Note: the PDK is modified. The flow below ran on IHP SG13G2 with a modified .lib file, in which the cells' delays, pin capacitances and power were randomly rescaled. The results are therefore not those of the original IHP SG13G2. The other PDK files (.lef, .gds, wire RC) are unchanged.

### config.mk
export PLATFORM = ihp-sg13g2
export DESIGN_NAME = physics_step_scheduler
export DESIGN_NICKNAME = d
export VERILOG_FILES = /design/src/rtl/game_pkg.sv /design/src/rtl/physics_step_scheduler_sat_counter.sv /design/src/rtl/physics_step_scheduler.sv
export SDC_FILE = /design/constraint.sdc
export NUM_CORES = 1
export LEC_CHECK = 0
export ABC_CLOCK_PERIOD_IN_PS = 1900
export BUFFER_PORTS_ARGS = -buffer_cell sg13g2_buf_2
export CAP_MARGIN = 20
export CORE_MARGIN = 18
export CORE_UTILIZATION = 55
export CTS_CLUSTER_DIAMETER = 200
export DETAILED_ROUTE_END_ITERATION = 8
export GPL_TIMING_DRIVEN = 0
export LIB_FILES = /design/modified/sg13g2_stdcell_typ_1p20V_25C.lib
export PLACE_DENSITY_LB_ADDON = 0.25
export SETUP_SLACK_MARGIN = 0.15
export SYNTH_ARGS = -nofsm -noshare
export SYNTH_HDL_FRONTEND = slang
export SYNTH_HIERARCHICAL = 1
export SYNTH_SLANG_ARGS = --single-unit
### constraint.sdc
create_clock -name i_clk -period 1.9 [get_ports i_clk]
set_input_delay 0.38 -clock i_clk [delete_from_list [all_inputs] [get_ports i_clk]]
set_output_delay 0.38 -clock i_clk [all_outputs]
set_load 0.01 [all_outputs]
### src/rtl/game_pkg.sv
// Shared types and defaults for the game datapath: physics step scheduler
// state encoding and per-frame sequencing constants.
package game_pkg;

  localparam int unsigned SCHED_NUM_CARS    = 2;
  localparam int unsigned SCHED_ROT_TIMEOUT = 64;

  // Legacy state encodings, kept stable so existing waveform decoders still match.
  localparam logic [2:0] SCHED_IDLE   = 3'd0;
  localparam logic [2:0] SCHED_REQ    = 3'd1;
  localparam logic [2:0] SCHED_WAIT   = 3'd2;
  localparam logic [2:0] SCHED_POS    = 3'd3;
  localparam logic [2:0] SCHED_COMMIT = 3'd4;
  localparam logic [2:0] SCHED_DONE   = 3'd5;

  typedef enum logic [2:0] {
    ST_IDLE   = SCHED_IDLE,
    ST_REQ    = SCHED_REQ,
    ST_WAIT   = SCHED_WAIT,
    ST_POS    = SCHED_POS,
    ST_COMMIT = SCHED_COMMIT,
    ST_DONE   = SCHED_DONE
  } sched_state_t;

endpackage

### src/rtl/physics_step_scheduler_sat_counter.sv
// Saturating up-counter with synchronous clear; clear wins over increment.
module sat_counter #(
  parameter int unsigned WIDTH = 8
) (
  input  logic             i_clk,
  input  logic             i_rst_n,
  input  logic             i_inc,
  input  logic             i_clr,
  output logic [WIDTH-1:0] o_count
);

  always_ff @(posedge i_clk or negedge i_rst_n) begin
    if (!i_rst_n) begin
      o_count <= '0;
    end else if (i_clr) begin
      o_count <= '0;
    end else if (i_inc && (o_count != '1)) begin
      o_count <= o_count + WIDTH'(1);
    end
  end

endmodule

### src/rtl/physics_step_scheduler.sv
// Per-frame sequencer: shares one rotator across all cars, strobes each car's
// position update, commits angle/velocity state, then signals frame done.
module physics_step_scheduler
  import game_pkg::*;
#(
  parameter int unsigned NUM_CARS      = SCHED_NUM_CARS,
  parameter int unsigned CAR_IDX_WIDTH = 1,
  parameter int unsigned ROT_TIMEOUT   = SCHED_ROT_TIMEOUT,
  parameter int unsigned OVR_CNT_WIDTH = 8
) (
  input  logic                     i_clk,
  input  logic                     i_rst_n,
  input  logic                     i_enable,
  input  logic                     i_frame_tick,
  input  logic                     i_rot_valid,
  input  logic                     i_clear_err,
  output logic                     o_rot_start,
  output logic [CAR_IDX_WIDTH-1:0] o_car_sel,
  output logic                     o_pos_we,
  output logic                     o_state_we,
  output logic                     o_busy,
  output logic                     o_frame_done,
  output logic                     o_err_timeout,
  output logic [OVR_CNT_WIDTH-1:0] o_overrun_cnt
);

  localparam int unsigned TMO_WIDTH = (ROT_TIMEOUT > 1) ? $clog2(ROT_TIMEOUT) : 1;
  localparam logic [CAR_IDX_WIDTH-1:0] LAST_IDX = CAR_IDX_WIDTH'(NUM_CARS - 1);
  localparam logic [TMO_WIDTH-1:0]     TMO_LAST = TMO_WIDTH'(ROT_TIMEOUT - 1);

  sched_state_t             state_q, state_d;
  logic [CAR_IDX_WIDTH-1:0] idx_q, idx_d;
  logic [TMO_WIDTH-1:0]     tmo_q, tmo_d;
  logic                     tmo_hit;

  always_comb begin
    state_d = state_q;
    idx_d   = idx_q;
    tmo_d   = tmo_q;
    tmo_hit = 1'b0;
    case (state_q)
      ST_IDLE: begin
        if (i_frame_tick && i_enable) begin
          state_d = ST_REQ;
          idx_d   = '0;
        end
      end
      ST_REQ: begin
        tmo_d   = '0;
        state_d = ST_WAIT;
      end
      ST_WAIT: begin
        // A result arriving on the timeout cycle still counts as valid.
        if (i_rot_valid) begin
          state_d = ST_POS;
        end else if (tmo_q == TMO_LAST) begin
          tmo_hit = 1'b1;
          if (idx_q == LAST_IDX) begin
            state_d = ST_COMMIT;
          end else begin
            idx_d   = idx_q + CAR_IDX_WIDTH'(1);
            state_d = ST_REQ;
          end
        end else begin
          tmo_d = tmo_q + TMO_WIDTH'(1);
        end
      end
      ST_POS: begin
        if (idx_q == LAST_IDX) begin
          state_d = ST_COMMIT;
        end else begin
          idx_d   = idx_q + CAR_IDX_WIDTH'(1);
          state_d = ST_REQ;
        end
      end
      ST_COMMIT: state_d = ST_DONE;
      ST_DONE: begin
        idx_d   = '0;
        state_d = ST_IDLE;
      end
      default: state_d = ST_IDLE;
    endcase
  end

  // Strobes are registered from next-state so they line up with the state register.
  always_ff @(posedge i_clk or negedge i_rst_n) begin
    if (!i_rst_n) begin
      state_q       <= ST_IDLE;
      idx_q         <= '0;
      tmo_q         <= '0;
      o_rot_start   <= 1'b0;
      o_pos_we      <= 1'b0;
      o_state_we    <= 1'b0;
      o_busy        <= 1'b0;
      o_frame_done  <= 1'b0;
      o_err_timeout <= 1'b0;
    end else begin
      state_q      <= state_d;
      idx_q        <= idx_d;
      tmo_q        <= tmo_d;
      o_rot_start  <= (state_d == ST_REQ);
      o_pos_we     <= (state_d == ST_POS);
      o_state_we   <= (state_d == ST_COMMIT);
      o_busy       <= (state_d != ST_IDLE);
      o_frame_done <= (state_d == ST_DONE);
      if (i_clear_err) begin
        o_err_timeout <= 1'b0;
      end else if (tmo_hit) begin
        o_err_timeout <= 1'b1;
      end
    end
  end

  assign o_car_sel = idx_q;

  sat_counter #(
    .WIDTH(OVR_CNT_WIDTH)
  ) u_overrun_cnt (
    .i_clk  (i_clk),
    .i_rst_n(i_rst_n),
    .i_inc  (i_frame_tick && o_busy),
    .i_clr  (i_clear_err),
    .o_count(o_overrun_cnt)
  );

endmodule

### ihp-sg13g2_excerpts/config.mk
# Excerpt of ihp-sg13g2/config.mk
# The design's config.mk overrides what is set with ?=.
export DONT_USE_CELLS += \
sg13g2_lgcp_1 \
sg13g2_sighold \
sg13g2_slgcp_1 \
sg13g2_dfrbp_2
export MIN_ROUTING_LAYER    ?= Metal2
export MAX_ROUTING_LAYER    ?= Metal5
### ihp-sg13g2_excerpts/tech.lef
# Excerpt of ihp-sg13g2/lef/sg13g2_tech.lef
LAYER Metal2
  TYPE ROUTING ;
  DIRECTION VERTICAL ;
  PITCH 0.48 ;
  WIDTH 0.20 ;
END Metal2
LAYER Metal3
  TYPE ROUTING ;
  DIRECTION HORIZONTAL ;
  PITCH 0.42 ;
  WIDTH 0.20 ;
END Metal3
LAYER Metal4
  TYPE ROUTING ;
  DIRECTION VERTICAL ;
  PITCH 0.48 ;
  WIDTH 0.20 ;
END Metal4
LAYER Metal5
  TYPE ROUTING ;
  DIRECTION HORIZONTAL ;
  PITCH 0.42 ;
  WIDTH 0.20 ;
END Metal5
# Excerpt of ihp-sg13g2/lef/sg13g2_stdcell.lef
SITE CoreSite
  CLASS CORE ;
  SIZE 0.48 BY 3.78 ;
END CoreSite
### ihp-sg13g2_excerpts/setRC.tcl
# Excerpt of ihp-sg13g2/setRC.tcl
# Resistance in kohm and capacitance in pF, per um of wire. Final timing uses extracted values instead.
set_layer_rc -layer Metal2 -resistance 2.53519E-03 -capacitance 1.69121E-04
set_layer_rc -layer Metal3 -resistance 1.54329E-03 -capacitance 1.82832E-04
set_layer_rc -layer Metal4 -resistance 6.31424E-04 -capacitance 1.66454E-04
set_layer_rc -layer Metal5 -resistance 6.84051E-04 -capacitance 8.57431E-05
set_wire_rc -signal -resistance 2.07259E-03 -capacitance 1.73072E-04
set_wire_rc -clock -resistance 2.48603E-03 -capacitance 1.44812E-04
### ihp-sg13g2_excerpts/modified/cells.lib
/* modified .lib (not the original values) */
/* Excerpt of the modified library that the flow read. It holds, for a selection of cell families,
   the type with the most instances after synthesis of the first run. Some cells of the worst setup
   path after layout of the first run are included. Delay tables are given for some arcs of that
   path, cut to the rows and columns near its slews and loads. Where several tables fit an arc's
   edges, the slowest sets its delay; tables that set no delay on this path are left out. Further
   tables are examples, with their first few index points only. Everything else is left out. */
/* /design/modified/sg13g2_stdcell_typ_1p20V_25C.lib (modified) */
library (sg13g2_stdcell_typ_1p20V_25C) {
  delay_model : table_lookup;
  capacitive_load_unit (1,pf);
  leakage_power_unit : "1pW";
  time_unit : "1ns";
  voltage_unit : "1V";
  nom_voltage : 1.2;
  power_lut_template (POWER_7x7ds1) {
    variable_1 : input_transition_time;
    variable_2 : total_output_net_capacitance;
  }
  lu_table_template (TIMING_DELAY_7x7ds1) {
    variable_1 : input_net_transition;
    variable_2 : total_output_net_capacitance;
  }
  power_lut_template (passive_POWER_7x1ds1) {
    variable_1 : input_transition_time;
  }
  cell (sg13g2_a21oi_1) {
    area : 9.072;
    cell_leakage_power : 153.399;
    pin (Y) {
      direction : "output";
      function : "!((A1*A2)+B1)";
      internal_power () {
        related_pin : "B1";
        rise_power (POWER_7x7ds1) {
          index_1 ("0.0186, 0.0966");
          index_2 ("0.001, 0.0234");
          values ( \
            "0.00231502, 0.00277691", \
            "0.00225366, 0.00252001" \
          );
        }
      }
    }
    pin (A1) {
      direction : "input";
      capacitance : 0.00265225;
    }
    pin (A2) {
      direction : "input";
      capacitance : 0.00268355;
    }
    pin (B1) {
      direction : "input";
      capacitance : 0.0025329;
    }
  }
  cell (sg13g2_a21oi_2) {
    area : 14.5152;
    pin (Y) {
      direction : "output";
      function : "!((A1*A2)+B1)";
      timing () {
        related_pin : "B1";
        timing_sense : negative_unate;
        timing_type : combinational;
        when : "(A1 * !A2)";
        cell_rise (TIMING_DELAY_7x7ds1) {
          index_1 ("0.174, 0.3294, 0.6408, 1.263");
          index_2 ("0.001, 0.0468");
          values ( \
            "0.143669, 0.436013", \
            "0.180055, 0.541422", \
            "0.229583, 0.702653", \
            "0.294654, 0.924473" \
          );
        }
      }
    }
    pin (A1) {
      direction : "input";
      capacitance : 0.00511548;
    }
    pin (A2) {
      direction : "input";
      capacitance : 0.00535065;
    }
    pin (B1) {
      direction : "input";
      capacitance : 0.0049633;
    }
  }
  cell (sg13g2_and2_1) {
    area : 9.072;
    cell_leakage_power : 255.955;
    pin (X) {
      direction : "output";
      function : "(A*B)";
      timing () {
        related_pin : "A";
        timing_sense : positive_unate;
        timing_type : combinational;
        cell_rise (TIMING_DELAY_7x7ds1) {
          index_1 ("0.0186, 0.0966, 0.174");
          index_2 ("0.001, 0.0234");
          values ( \
            "0.0888387, 0.18101", \
            "0.131973, 0.225448", \
            "0.160279, 0.254861" \
          );
        }
      }
    }
    pin (A) {
      direction : "input";
      capacitance : 0.00312735;
    }
    pin (B) {
      direction : "input";
      capacitance : 0.00311943;
    }
  }
  cell (sg13g2_buf_16) {
    area : 45.36;
    cell_leakage_power : 2673.8;
    pin (X) {
      direction : "output";
      function : "A";
    }
    pin (A) {
      direction : "input";
      capacitance : 0.0153449;
    }
  }
  cell (sg13g2_buf_2) {
    area : 9.072;
    pin (X) {
      direction : "output";
      function : "A";
      timing () {
        related_pin : "A";
        timing_sense : positive_unate;
        timing_type : combinational;
        cell_rise (TIMING_DELAY_7x7ds1) {
          index_1 ("0.0186, 0.0966");
          index_2 ("0.001, 0.0468, 0.078");
          values ( \
            "0.0627965, 0.141346, 0.190363", \
            "0.104729, 0.18449, 0.233453" \
          );
        }
      }
    }
    pin (A) {
      direction : "input";
      capacitance : 0.00235733;
    }
  }
  cell (sg13g2_dfrbpq_1) {
    area : 48.9888;
    cell_leakage_power : 617.724;
    pin (Q) {
      direction : "output";
      function : "IQ";
      timing () {
        related_pin : "CLK";
        timing_sense : non_unate;
        timing_type : rising_edge;
        cell_rise (TIMING_DELAY_7x7ds1) {
          index_1 ("0.0186, 0.0966, 0.174");
          index_2 ("0.001, 0.0234, 0.039");
          values ( \
            "0.156312, 0.221556, 0.264872", \
            "0.193883, 0.259702, 0.303134", \
            "0.219552, 0.28525, 0.328671" \
          );
        }
      }
    }
    pin (CLK) {
      direction : "input";
      capacitance : 0.00240962;
      internal_power () {
        rise_power (passive_POWER_7x1ds1) {
          index_1 ("0.0186, 0.0966");
          values ( \
            "0.0102735, 0.00991427" \
          );
        }
      }
    }
    pin (D) {
      direction : "input";
      capacitance : 0.00123507;
    }
    pin (RESET_B) {
      direction : "input";
      capacitance : 0.00442539;
    }
    ff (IQ,IQN) {
      clear : "RESET_B'";
      clocked_on : "CLK";
      next_state : "D";
    }
  }
  cell (sg13g2_inv_1) {
    area : 5.4432;
    cell_leakage_power : 136.087;
    pin (Y) {
      direction : "output";
      function : "!(A)";
      timing () {
        related_pin : "A";
        timing_sense : negative_unate;
        timing_type : combinational;
        cell_rise (TIMING_DELAY_7x7ds1) {
          index_1 ("0.0186, 0.0966");
          index_2 ("0.001, 0.0234");
          values ( \
            "0.0259115, 0.10697", \
            "0.0501901, 0.160498" \
          );
        }
      }
    }
    pin (A) {
      direction : "input";
      capacitance : 0.00252336;
    }
  }
  cell (sg13g2_mux2_1) {
    area : 18.144;
    cell_leakage_power : 504.995;
    pin (X) {
      direction : "output";
      function : "(!S*A0)+(S*A1)";
      timing () {
        related_pin : "S";
        timing_sense : negative_unate;
        timing_type : combinational;
        when : "(A0 * !A1)";
        cell_rise (TIMING_DELAY_7x7ds1) {
          index_1 ("0.0186, 0.0966");
          index_2 ("0.001, 0.0234");
          values ( \
            "0.188366, 0.301231", \
            "0.242647, 0.355681" \
          );
        }
      }
    }
    pin (A0) {
      direction : "input";
      capacitance : 0.00272494;
    }
    pin (A1) {
      direction : "input";
      capacitance : 0.00282692;
    }
    pin (S) {
      direction : "input";
      capacitance : 0.0049493;
    }
  }
  cell (sg13g2_nand2_1) {
    area : 7.2576;
    cell_leakage_power : 99.9321;
    pin (Y) {
      direction : "output";
      function : "!(A*B)";
    }
    pin (A) {
      direction : "input";
      capacitance : 0.00279935;
    }
    pin (B) {
      direction : "input";
      capacitance : 0.00288878;
    }
  }
  cell (sg13g2_nand4_1) {
    area : 10.8864;
    pin (Y) {
      direction : "output";
      function : "!(A*B*C*D)";
      timing () {
        related_pin : "D";
        timing_sense : negative_unate;
        timing_type : combinational;
        cell_fall (TIMING_DELAY_7x7ds1) {
          index_1 ("0.0186, 0.0966");
          index_2 ("0.001, 0.0234, 0.039");
          values ( \
            "0.127753, 0.401771, 0.590496", \
            "0.167543, 0.446577, 0.635858" \
          );
        }
      }
    }
    pin (A) {
      direction : "input";
      capacitance : 0.0027849;
    }
    pin (B) {
      direction : "input";
      capacitance : 0.00292003;
    }
    pin (C) {
      direction : "input";
      capacitance : 0.0029382;
    }
    pin (D) {
      direction : "input";
      capacitance : 0.00290936;
    }
  }
  cell (sg13g2_nor2_1) {
    area : 7.2576;
    cell_leakage_power : 131.019;
    pin (Y) {
      direction : "output";
      function : "!(A+B)";
      timing () {
        related_pin : "A";
        timing_sense : negative_unate;
        timing_type : combinational;
        cell_rise (TIMING_DELAY_7x7ds1) {
          index_1 ("0.0186, 0.0966");
          index_2 ("0.001, 0.0234");
          values ( \
            "0.0637608, 0.262834", \
            "0.0997281, 0.310141" \
          );
        }
      }
      internal_power () {
        related_pin : "B";
        rise_power (POWER_7x7ds1) {
          index_1 ("0.0186, 0.0966, 0.174");
          index_2 ("0.001, 0.0234");
          values ( \
            "0.00208262, 0.00247215", \
            "0.00200484, 0.002236", \
            "0.00214851, 0.00221537" \
          );
        }
      }
    }
    pin (A) {
      direction : "input";
      capacitance : 0.00343597;
    }
    pin (B) {
      direction : "input";
      capacitance : 0.00329854;
    }
  }
  cell (sg13g2_o21ai_1) {
    area : 9.072;
    cell_leakage_power : 244.415;
    pin (Y) {
      direction : "output";
      function : "!((A1+A2)*B1)";
      timing () {
        related_pin : "A1";
        timing_sense : negative_unate;
        timing_type : combinational;
        cell_rise (TIMING_DELAY_7x7ds1) {
          index_1 ("0.0186, 0.0966, 0.174");
          index_2 ("0.001, 0.0234");
          values ( \
            "0.0969202, 0.324259", \
            "0.138255, 0.371246", \
            "0.165132, 0.411459" \
          );
        }
      }
    }
    pin (A1) {
      direction : "input";
      capacitance : 0.00306811;
    }
    pin (A2) {
      direction : "input";
      capacitance : 0.00303995;
    }
    pin (B1) {
      direction : "input";
      capacitance : 0.00292076;
    }
  }
  cell (sg13g2_or3_2) {
    area : 14.5152;
    cell_leakage_power : 274.32;
    pin (X) {
      direction : "output";
      function : "(A+B+C)";
      timing () {
        related_pin : "A";
        timing_sense : positive_unate;
        timing_type : combinational;
        cell_rise (TIMING_DELAY_7x7ds1) {
          index_1 ("0.0186, 0.0966, 0.174");
          index_2 ("0.001, 0.0468");
          values ( \
            "0.0789368, 0.157014", \
            "0.12534, 0.204166", \
            "0.158586, 0.239561" \
          );
        }
      }
    }
    pin (A) {
      direction : "input";
      capacitance : 0.00232712;
    }
    pin (B) {
      direction : "input";
      capacitance : 0.00226939;
    }
    pin (C) {
      direction : "input";
      capacitance : 0.00215704;
    }
  }
  cell (sg13g2_xnor2_1) {
    area : 14.5152;
    cell_leakage_power : 428.487;
    pin (Y) {
      direction : "output";
      function : "!(A^B)";
      timing () {
        related_pin : "A";
        timing_sense : non_unate;
        timing_type : combinational;
        cell_rise (TIMING_DELAY_7x7ds1) {
          index_1 ("0.0186, 0.0966, 0.174");
          index_2 ("0.001, 0.0234, 0.039");
          values ( \
            "0.0620116, 0.212513, 0.315036", \
            "0.0934091, 0.249185, 0.352122", \
            "0.112914, 0.280858, 0.384685" \
          );
        }
      }
    }
    pin (A) {
      direction : "input";
      capacitance : 0.00646506;
    }
    pin (B) {
      direction : "input";
      capacitance : 0.00585156;
    }
  }
}
Results with the modified .lib:
* Word level (Yosys, flattened, before mapping)
Index checks and enable logic that the tools add are counted.
** Word-level totals
- Logic and storage cells :: 59
- Bits of input ports :: 6
- Register bits :: 24
- Output and inout bits :: 15
** Cells by class
- Muxes and demuxes :: 20
- Reductions and logical operators :: 11
- $add $sub $neg :: 3
- Equality and inequality tests :: 15
** Operator list (number)
- $mux W8 :: 2
- $pmux W3 S5 :: 1
- $eq A3 B3 Y1 const B :: 4
- $mux W3 :: 4
- $mux W6 :: 2
- $pmux W6 S2 :: 1
- $eq A3 B2 Y1 const B :: 3
- $mux W1 :: 9
- $add A8 B1 Y8 const B :: 1
- $ne A2 B2 Y1 const B :: 4
- $ne A8 B8 Y1 const B :: 1
- $add A6 B1 Y6 const B :: 1
- $eq A3 B1 Y1 const B :: 2
- $eq A6 B6 Y1 const B :: 1
- $reduce_bool A2 Y1 :: 3
- $pmux W1 S4 :: 1
- $reduce_and A4 Y1 :: 1
- $reduce_bool A4 Y1 :: 1
- $logic_and A1 B1 Y1 :: 3
- $logic_not A3 Y1 :: 1
- $reduce_and A3 Y1 :: 1
- $reduce_bool A3 Y1 :: 1
- $add A1 B1 Y1 const B :: 1

* Logic depth before layout (Yosys ltp)
Gate-level depths: netlist of the first run.
- Depth in word-level cells :: 6
- Depth in mapped cells :: 5
- Mapped depth without buffers :: 5

* Cells and area by module
The synthesis of the first run kept the hierarchy.
** By module, submodules not included
- physics_step_scheduler :: area an instance 1469.6 µm², cells an instance 86, instances 1, seq. area each 783.8 µm²
- sat_counter :: area an instance 727.6 µm², cells an instance 44, instances 1, seq. area each 391.9 µm²

* Worst setup path after synthesis of the first run
OpenSTA, ideal clock, no wires.
- Kind :: in2reg
- Start :: input i_frame_tick
- End :: register u_overrun_cnt.o_count[4]
- Data required time :: 1.776 ns
- Cell stages on the path :: 5
- Setup time :: 0.124 ns
- Setup slack :: 0.314 ns
- Arrival :: 1.462 ns
- Path buffers :: 0
- Path through :: and2_1 nand4_1 a21oi_2 nand2_2 mux2_1
** Between the ends
- Word-level cells in the longest chain between the ends :: 3
** RTL lines
- start: declaration :: line physics_step_scheduler.sv:14 : input logic i_frame_tick,
- $logic_and A1 B1 Y1 :: line physics_step_scheduler.sv:121 : .i_inc (i_frame_tick && o_busy),
- $logic_and A1 B1 Y1 :: line physics_step_scheduler_sat_counter.sv:17 : end else if (i_inc && (o_count != '1)) begin
- $reduce_bool A2 Y1 (no source line)
- end signal: assignment :: line physics_step_scheduler_sat_counter.sv:18 : o_count <= o_count + WIDTH'(1);
- end: declaration :: line physics_step_scheduler_sat_counter.sv:9 : output logic [WIDTH-1:0] o_count
No other way between the ends.
A chain may end at the register's enable or synchronous reset.

* Final worst setup path of the first run
Ends and elaborated chain as after synthesis.

* Use of the excerpt's cells after synthesis of the first run
** Instances and area
- dfrbpq_1 :: number 24, total area 1175.7 µm²
- nor2_1 :: number 21, total area 152.4 µm²
- inv_1 :: number 11, total area 59.9 µm²
- a21oi_1 :: number 10, total area 90.7 µm²
- nand2_1 :: number 9, total area 65.3 µm²
- and2_1 :: number 7, total area 63.5 µm²
- mux2_1 :: number 5, total area 90.7 µm²
- nand4_1 :: number 4, total area 43.5 µm²
- o21ai_1 :: number 4, total area 36.3 µm²
- buf_16 :: number 1, total area 45.4 µm²
- a21oi_2 :: number 1, total area 14.5 µm²
- or3_2 :: number 1, total area 14.5 µm²
- xnor2_1 :: number 1, total area 14.5 µm²
- other types (16) :: number 31, total area 330.1 µm²
- total :: number 130, total area 2197.2 µm²

* Cell delays on the worst setup path of the routed design of the first run
Loads are pin plus wire capacitance. Wire resistance can move a delay away from a plain table lookup.
** Launch
- Kind :: in2reg
- Input arrival :: 0.3800 ns
** Arcs
- buf_2 :: pins A to X, edges rise to rise, wire delay to the input 0.0000 ns, input transition 0.0000 ns, fanout 3, load capacitance 0.0150 pF, cell delay 0.0768 ns
- and2_1 :: pins A to X, edges rise to rise, wire delay to the input 0.0002 ns, input transition 0.0451 ns, fanout 3, load capacitance 0.0139 pF, cell delay 0.1568 ns
- nand4_1 :: pins D to Y, edges rise to fall, wire delay to the input 0.0002 ns, input transition 0.0905 ns, fanout 4, load capacitance 0.0184 pF, cell delay 0.3808 ns
- a21oi_2 :: pins B1 to Y, edges fall to rise, wire delay to the input 0.0003 ns, input transition 0.3577 ns, fanout 3, load capacitance 0.0206 pF, cell delay 0.3436 ns
- nand2_2 :: pins B to Y, edges rise to fall, wire delay to the input 0.0003 ns, input transition 0.2755 ns, fanout 1, load capacitance 0.0058 pF, cell delay 0.1504 ns
- mux2_1 :: pins S to X, edges fall to rise, wire delay to the input 0.0000 ns, input transition 0.0898 ns, fanout 1, load capacitance 0.0038 pF, cell delay 0.2522 ns
** End of the path
- Arrival :: 1.7417 ns
- Data required time :: 1.9959 ns
- Setup slack :: 0.2542 ns

Results with the modified .lib:
==> impl_metrics.ini, run 1 <==
[outcome]
status = finished, final reports clean

[route]
drtPass1Iterations = 4
antenna_left = 0
vias_per_cell = 5.96
drt_iter0_markers = 121
drcViolationCount = 0
finalWirelength_um = 3830
avgRoutedWirePerCell_um = 22.1
vias = 1031

[timing]
period_needed_ps = 1650
setup_violations = 0
grt_setup_unrepaired = no
clock_skew_ps = 8.25
drv_fanout = 0
setup_tns_ps = 0
max_slew_margin_pct = 82.8
slew_violations = 0
tightest_slew_ps = 432
post-route-period-util_pct = 86.6
hold_viol = 0
clock.fmax_ghz = 0.608

[power]
total_power_w = 0.00138
static-leakage-power_nw = 179
power_density_mw_per_mm2 = 539
peakVddDrop_mv = 5.95

[placement]
port-buffer-count = 20
gp_congestion = 0.450
numPlacedInstances = 155
dp_hpwl_um = 2750

[global_routing]
use_metal2_pct = 14.7
busiest_layer = Metal2
gr-total-overflow = 0
grt_max_degree = 9
use_metal4_pct = 0
gr-usage-metal3_pct = 8.24
antenna_found_initial = 0
grt_pass1_vias = 975
track_usage_pct = 5.54
grt_pass1_wl_um = 5950

[critical_path]
start_kind = input port
critical_path_class = input port to flop
crit_chain = buf_2, and2_1, nand4_1, a21oi_2, nand2_2, mux2_1
crit_path_end_kind = flop
max_stage_delay_ps = 380
cp.required_ps = 2000
cp_max_fo = 4
cp.arrival_ps = 1740
cpMaxStageDelayCell = nand4_1

[floorplan]
start_util_pct = 57.8
tap-cell-count = 0
die_area_sq_mm = 0.00984
die_x_um = 99.2
coreArea_sq_mm = 0.00380
dieHeight_um = 99.2
rows = 16
ios = 21

[yosys]
ys_seq_elements = 24
synth_xor_area_share_pct = 0.661
postSynthAreaPerCell_sq_um = 16.9
syn_area_sq_mm = 0.00220
synth_cells = 130
synth_comb_area_leader = simple AND/OR/NAND/NOR gates
synthMuxAreaShare_pct = 4.13
ys_types = 29
synth-compound-area-share_pct = 9.82
yosys.area_share.simple_pct = 26.8
synth.yosys.seq_area_share_pct = 53.5
ys_warn_count = 4
synth_nets = 136

[worst_hold_path]
hp-class = input port to flop

[clock_network]
path_clk_slew_ps = 70
root_buffer = buf_2
clk_path_buf_depth = 2
clock-sinks = 24
cts_tree = built
cts_inserted_buffers = 5
htree_levels = 2
clk_latency_ps = 210

[run]
drv_cap = 0

[cells_and_area]
drive_above_1_share_pct = 19.1
n_antenna_cell = 0
layout.area.seq_sq_mm = 0.00118
area_delta_synth_final_pct = 16.4
nFillCells = 193
layoutNonFillerInstCount = 173
nets = 181
multi_input_area_sq_um = 909
[power breakdown]
group | total, W | internal (W) | switching [W]
combinational | 0.000404 | 0.000226 | 0.000178
sequential | 0.000817 | 0.000755 | 0.0000622
clock | 0.000157 | 0.0000676 | 0.0000894
[final cells by class]
class	count	share of cell area, %
Timing Repair Buffer	38	12.3
Buffer	2	2.06
Inverter	11	2.34
Sequential cell	24	46.0
Clock buffer	5	1.77
Multi-Input combinational cell	93	35.5
[per-stage QoR]
stage,util (%),cell area (sq um),worst slack (ps),hold slack [ps]
CTS,65.3,2480,221,302
detailed placement,63.5,2410,43.9,336
global placement,62.5,2380,54.4,336
finish,67.3,2560,254,307
floorplan,-,2200,314,316
global route,67.3,2560,125,284
[critical path: cells and delay by family]
family | cells | cell delay [ps]
buffers and inverters | 1 | 80
multiplexers | 1 | 250
AND/OR/NAND/NOR | 3 | 690
AO/OA/AOI/OAI | 1 | 340
[cells by family after synthesis]
| family | Yosys count |
|---|---|
| AND/OR/NAND/NOR | 66 |
| AO/OA/AOI/OAI | 21 |
| buffers and inverters | 13 |
| multiplexers | 5 |
| flip-flops | 24 |
| XOR/XNOR | 1 |
[what timing repair did]
action                     in CTS  in global routing
hold buffers                    0                  0
setup buffers                   3                 10
pin swaps                       1                  2
resized for setup               0                  1
setup endpoints to repair       1                  3
[synth_stat cells (all sizes together)]
library cell,number,area (sq um)
nor2b,2,18.1
and2,7,63.5
nand2b,3,32.7
nand4,4,43.5
or4,1,14.5
a21oi,11,105
and4,1,14.5
a22oi,2,21.7
nor3,7,70.8
mux2,5,90.7
buf,2,52.6
nor4,1,10.9
a21o,3,38.1
nand2,10,76.2
a221oi,1,14.5
inv,11,59.9
xnor2,1,14.5
dfrbpq,24,1180
nand3,6,54.4
or3,2,27.2
o21ai,4,36.3
or2,1,9.07
nor2,21,152
[cell usage in the layout (no fill, tap or decap), drive strengths merged]
cell / instances
nand2b: 3
o21ai: 4
and2: 7
nand3: 6
dfrbpq: 24
or4: 1
nor3: 7
or2: 1
nor2: 21
a21o: 3
a221oi: 1
a21oi: 11
nor4: 1
nor2b: 2
mux2: 5
a22oi: 2
buf: 45
inv: 11
nand2: 10
xnor2: 1
or3: 2
nand4: 4
and4: 1
[routing by layer]
metal   routed length, um  share of wire (%)  vias to the layer above
Metal1                  -                  -                      550
Metal2               2090                 55                      451
Metal3               1560                 41                       30
Metal4                170                4.4                        0
Metal5                  0                  0                        -
[flip-flops by register name, summed over array words and instances (netlist names)]
name                   count
tmo_q                      6
o_busy                     1
state_q                    3
o_state_we                 1
o_frame_done               1
o_pos_we                   1
o_err_timeout              1
o_car_sel                  1
o_rot_start                1
u_overrun_cnt/o_count      8
[path summary, 6_finish.rpt]
path                                    from                  endpoint  slack [ps]  cells after the start
worst max-delay path            i_frame_tick  u_overrun_cnt/o_count[4]         250                      6
worst min-delay path             i_clear_err             o_err_timeout         310                      2
worst max register to register    state_q[2]               o_rot_start         270                     11
worst min register to register      tmo_q[5]                  tmo_q[5]         380                      2
max in group asynchronous            i_rst_n  u_overrun_cnt/o_count[0]        1020                      3
min in group asynchronous            i_rst_n                state_q[0]         550                      2
Note: power is estimated with default switching activity, not from simulation.
==> run 2: changes to the inputs <==
ABC_CLOCK_PERIOD_IN_PS = 2100   (was 1900)
CORE_AREA = 18 18 81 84   (was not set)
CORE_MARGIN = not set   (was 18)
CORE_UTILIZATION = not set   (was 55)
DIE_AREA = 0 0 99 102   (was not set)
clock period = 2.1 ns   (was 1.9 ns; I/O delays follow)
Results with the modified .lib:
==> run 2 against run 1 <==
Compared with the run above: worst setup slack better by 110 ps; clock skew rose by 1.5 ps; die area rose by 2.6%; via count shrank 6.1%; global-route usage about the same; final area is 3.5% lower; cell count down 6.9%; critical path type is now flop to flop; largest cell class unchanged; largest power group unchanged.
==> impl_metrics.ini, run 2 (same netlist as run 1, synthesis figures left out) <==
[route]
drt_iter0_markers = 40
route.metal4.wl_um = 58
antenna_left = 0
avgRoutedWirePerCell_um = 22.2
vias = 968
finalWirelength_um = 3570
drcViolationCount = 0
wl_metal3_um = 1500
vias_per_cell = 6.01
drtPass1Iterations = 4
metal2_length_um = 2010

[clock_network]
path_clk_slew_ps = 70
root_buffer = buf_2
htree_levels = 2
cts_tree = built
cts_setup_buffers = 0
clock-sinks = 24
clk_latency_ps = 220
cts_inserted_buffers = 5
cts_resized = 0
clk_path_buf_depth = 2
ctsHoldBuffers = 0

[power]
combPwrFrac_pct = 25.8
p_switching_w = 0.000273
static-leakage-power_nw = 213
intPower_w = 0.000907
peakVddDrop_mv = 4.09
p_sw_share_pct = 23.1
power_frac_clock_pct = 11.8
p_seq_share_pct = 62.4
power_density_mw_per_mm2 = 478

[cells_and_area]
area_delta_synth_final_pct = 12.3
layout_common_cells = buf_2, dfrbpq_1, nor2_1
nFillCells = 219
n_antenna_cell = 0
largest_registers = u_overrun_cnt/o_count x8, tmo_q x6, state_q x3
final_common_cell = buf_2
nets = 169
final_area_sq_mm = 0.00247
top_register = u_overrun_cnt/o_count
largest_reg_flops = 8
drive_above_1_share_pct = 19.3

[floorplan]
ios = 21
die_area_sq_mm = 0.0101
tap-cell-count = 0
start_util_pct = 54.8
rows = 17
dieHeight_um = 102
coreArea_sq_mm = 0.00401
die_x_um = 99

[global_routing]
grt_pass1_wl_um = 6030
antenna_found_initial = 0
grt_max_degree = 9
gr-total-overflow = 0
track_usage_pct = 5.50
grt_pass1_vias = 987

[timing]
post-route-period-util_pct = 82.7
worst_slack_ps = 363
setup_violations = 0
clock.fmax_ghz = 0.576
period_needed_ps = 1740
hold_viol = 0
drv_fanout = 0
grt_setup_unrepaired = no
clock_skew_ps = 9.71
max_slew_margin_pct = 81.0
slew_violations = 0
holdWs_ps = 344
tightest_slew_ps = 476
setup_tns_ps = 0

[placement]
gp_congestion = 0.454
dp_hpwl_um = 2750
place_area_sq_mm = 0.00242
port-buffer-count = 20
place_ws_ps = 164

[critical_path]
rr_worst_depth = 6
max_stage_delay_ps = 320
crit_path_end_kind = flop
cp.arrival_ps = 1840
crit_end = tmo_q[2]
cp.required_ps = 2200
crit_chain = buf_16, buf_1, nand2b_2, nor3_2, nand4_1, mux2_1
critPathLaunch = state_q[2]
r2r_setup_slack_ps = 360
critical_path_class = flop to flop
cpMaxStageDelayCell = nor3_2
cp_max_fo = 8
r2r-start = state_q[2]
start_kind = flop
r2r-end = tmo_q[2]

[outcome]
status = finished, final reports clean

[worst_hold_path]
hp-class = input port to flop

[run]
drv_cap = 0
run 2: how the worst min path moves through the flow:
stage	startpoint	to	slack, ps	cells past startpoint
2_1_floorplan	tmo_q[5]	tmo_q[5]	320	2
3_3_place_gp	tmo_q[5]	tmo_q[5]	340	2
3_5_place_dp	tmo_q[5]	tmo_q[5]	340	2
4_1_cts	i_clear_err	o_err_timeout	330	2
5_1_grt	i_clear_err	o_err_timeout	330	2
6_report	i_clear_err	o_err_timeout	340	2
run 2: layout make-up:
| type | instances | area, sq um | share of cell area [%] |
|---|---|---|---|
| Sequential cell | 24 | 1180 | 47.6 |
| Clock buffer | 5 | 45.4 | 1.84 |
| Timing Repair Buffer | 26 | 225 | 9.12 |
| Inverter | 11 | 59.9 | 2.43 |
| Multi-Input combinational cell | 93 | 909 | 36.8 |
| Buffer | 2 | 52.6 | 2.13 |
run 2: power groups by stage:
stage	registers [W]	clock network (W)	logic, W
after floorplan	0.000745	0	0.000208
after global placement	0.000744	0	0.000292
after detailed placement	0.000747	0	0.000304
after CTS	0.000736	0.000146	0.000305
after global routing	0.000743	0.000163	0.000344
final	0.000737	0.000139	0.000304
run 2: critical path, delay by kind of cell, from the launching register on:
kind / cells / cell delay, ps
simple gates: 3 / 910
flops: 1 / 210
buf+inv: 2 / 220
mux: 1 / 290
run 2: layer usage:
metal	share of wire, %	GRT usage (%)	vias to the layer above
Metal1	-	-	528
Metal2	56	14.0	422
Metal3	42	8.55	18
Metal4	1.6	0	0
Metal5	0	0	-
run 2: through the flow:
| stage | std cells | utilization, % | power [W] |
|---|---|---|---|
| 2_1_floorplan | 130 | - | 0.000953 |
| 3_3_place_gp | 150 | 59.3 | 0.00104 |
| 3_5_place_dp | 156 | 60.4 | 0.00105 |
| 4_1_cts | 161 | 61.5 | 0.00119 |
| 5_1_grt | 161 | 61.5 | 0.00125 |
| 6_report | 161 | 61.5 | 0.00118 |
==> run 3: changes to the inputs <==
ABC_CLOCK_PERIOD_IN_PS = 1800   (was 2100)
CORE_AREA = not set   (was 18 18 81 84)
CORE_MARGIN = 18   (was not set)
CORE_UTILIZATION = 55   (was not set)
DIE_AREA = not set   (was 0 0 99 102)
clock period = 1.8 ns   (was 2.1 ns; I/O delays follow)
Results with the modified .lib:
==> run 3 against run 2 <==
Compared with the run above: first-iteration DRC count is 95% higher; utilization is 5.7 points higher; combinational power is 35% higher; register-to-register slack lost 90 ps; final area rose by 3.6%; total power up 22%; worst setup slack got worse by 120 ps; routed wire length rose by 4.4%; sequential power rose by 17%; flip-flop and latch count unchanged; worst hold slack worse by 58 ps; critical path type is now input port to flop.
==> impl_metrics.ini, run 3 (same netlist as run 1, synthesis figures left out) <==
[outcome]
status = finished, final reports clean

[cells_and_area]
final_area_sq_mm = 0.00256
nFillCells = 194
final_util_pct = 67.2
layoutNonFillerInstCount = 170
largest_reg_flops = 8
n_antenna_cell = 0
final_common_cell = buf_2
drive_above_1_share_pct = 20.6
multi_input_area_sq_um = 913
nets = 178
largest_registers = u_overrun_cnt/o_count x8, tmo_q x6, state_q x3
area_delta_synth_final_pct = 16.4
layout.area.seq_sq_mm = 0.00118
layout_common_cells = buf_2, dfrbpq_1, nor2_1
top_register = u_overrun_cnt/o_count

[power]
p_seq_share_pct = 59.9
combPwrFrac_pct = 28.5
total_power_w = 0.00144
power_density_mw_per_mm2 = 563
p_sw_share_pct = 23.5
peakVddDrop_mv = 7.43
static-leakage-power_nw = 180
p_switching_w = 0.000339
power_frac_clock_pct = 11.6
intPower_w = 0.00110

[floorplan]
die_area_sq_mm = 0.00984
start_util_pct = 57.8
rows = 16
die_x_um = 99.2
dieHeight_um = 99.2
ios = 21
tap-cell-count = 0
coreArea_sq_mm = 0.00380

[placement]
gp_congestion = 0.450
dp_hpwl_um = 2750
numPlacedInstances = 155
port-buffer-count = 20
place_area_sq_mm = 0.00241

[critical_path]
rr_worst_depth = 5
crit_chain = buf_2, and2_1, nand4_1, nor2_1, mux2_1, and2_1
cpMaxStageDelayCell = nand4_1
r2r-start = o_busy
critPathBufInv = 1
start_kind = input port
max_stage_delay_ps = 370
cp.required_ps = 1910
crit_path_end_kind = flop
r2r-end = u_overrun_cnt/o_count[5]
cp_max_fo = 4
crit_cells = 6
cp.arrival_ps = 1660
cp_common_cell = and2_1
crit_family = simple AND/OR/NAND/NOR gates
r2r_setup_slack_ps = 270
critical_path_class = input port to flop

[timing]
setup_violations = 0
tightest_slew_ps = 353
holdWs_ps = 285
max_slew_margin_pct = 85.9
post-route-period-util_pct = 86.3
period_needed_ps = 1550
slew_violations = 0
clock_skew_ps = 7.66
drv_fanout = 0
grt_setup_unrepaired = no
clock.fmax_ghz = 0.644
hold_viol = 0

[clock_network]
cts_tree = built
root_buffer = buf_2
htree_levels = 2
cts_inserted_buffers = 5
path_clk_slew_ps = 70
clk_latency_ps = 220
clk_path_buf_depth = 2
clock-sinks = 24

[route]
avgRoutedWirePerCell_um = 21.9
vias_per_cell = 6.02
drtPass1Iterations = 4
drt_iter0_markers = 78
vias = 1023
drcViolationCount = 0
antenna_left = 0
finalWirelength_um = 3730

[global_routing]
grt_max_degree = 9
antenna_found_initial = 0
grt_pass1_vias = 991
grt_pass1_wl_um = 6180
track_usage_pct = 5.76
gr-total-overflow = 0

[worst_hold_path]
whs_path_depth = 2
hold_path_end = o_err_timeout
hp-class = input port to flop
hp-start = i_clear_err

[run]
drv_cap = 0
[run 3: cell count changes in the layout (fill, tap and decap cells not counted), sizes merged]
cell  previous run  this run
buf             33        42
[run 3: cell type report]
class | count | area share (%)
multi-input cells | 93 | 35.7
clock buffers | 5 | 1.77
repair buffers | 35 | 12.1
flip-flops and latches | 24 | 46.1
plain buffers | 2 | 2.06
inverters | 11 | 2.34
[run 3: worst max-delay path by stage]
stage                  from                  endpoint
6_report       i_frame_tick  u_overrun_cnt/o_count[5]
5_1_grt          state_q[2]                  tmo_q[4]
4_1_cts        i_frame_tick  u_overrun_cnt/o_count[4]
3_5_place_dp   i_frame_tick  u_overrun_cnt/o_count[4]
3_3_place_gp   i_frame_tick  u_overrun_cnt/o_count[4]
2_1_floorplan  i_frame_tick  u_overrun_cnt/o_count[4]
[run 3: power groups by stage]
stage | combinational [W] | clock, W | sequential (W)
finish | 0.000410 | 0.000167 | 0.000862
floorplan | 0.000243 | 0 | 0.000869
detailed placement | 0.000353 | 0 | 0.000873
global placement | 0.000342 | 0 | 0.000868
global route | 0.000454 | 0.000191 | 0.000872
CTS | 0.000377 | 0.000170 | 0.000859
[run 3: routing by layer]
layer	vias to the layer above	GRT usage, %	wire length, um
Metal1	546	-	-
Metal2	471	15.7	2110
Metal3	6	8.28	1590
Metal4	0	0	26
Metal5	-	0	0
[run 3: per-stage QoR]
stage	TNS, ps	setup slack (ps)
6_report	0	246
5_1_grt	0	164
4_1_cts	0	185
3_5_place_dp	-36.1	-36.1
3_3_place_gp	-25.6	-25.6
2_1_floorplan	0	234
[run 3: timing repair]
action	4_1_cts	5_1_grt
gates resized for setup	0	5
endpoints found under the setup margin	4	9
pin swaps	1	4
hold buffers	0	0
setup buffers	5	5
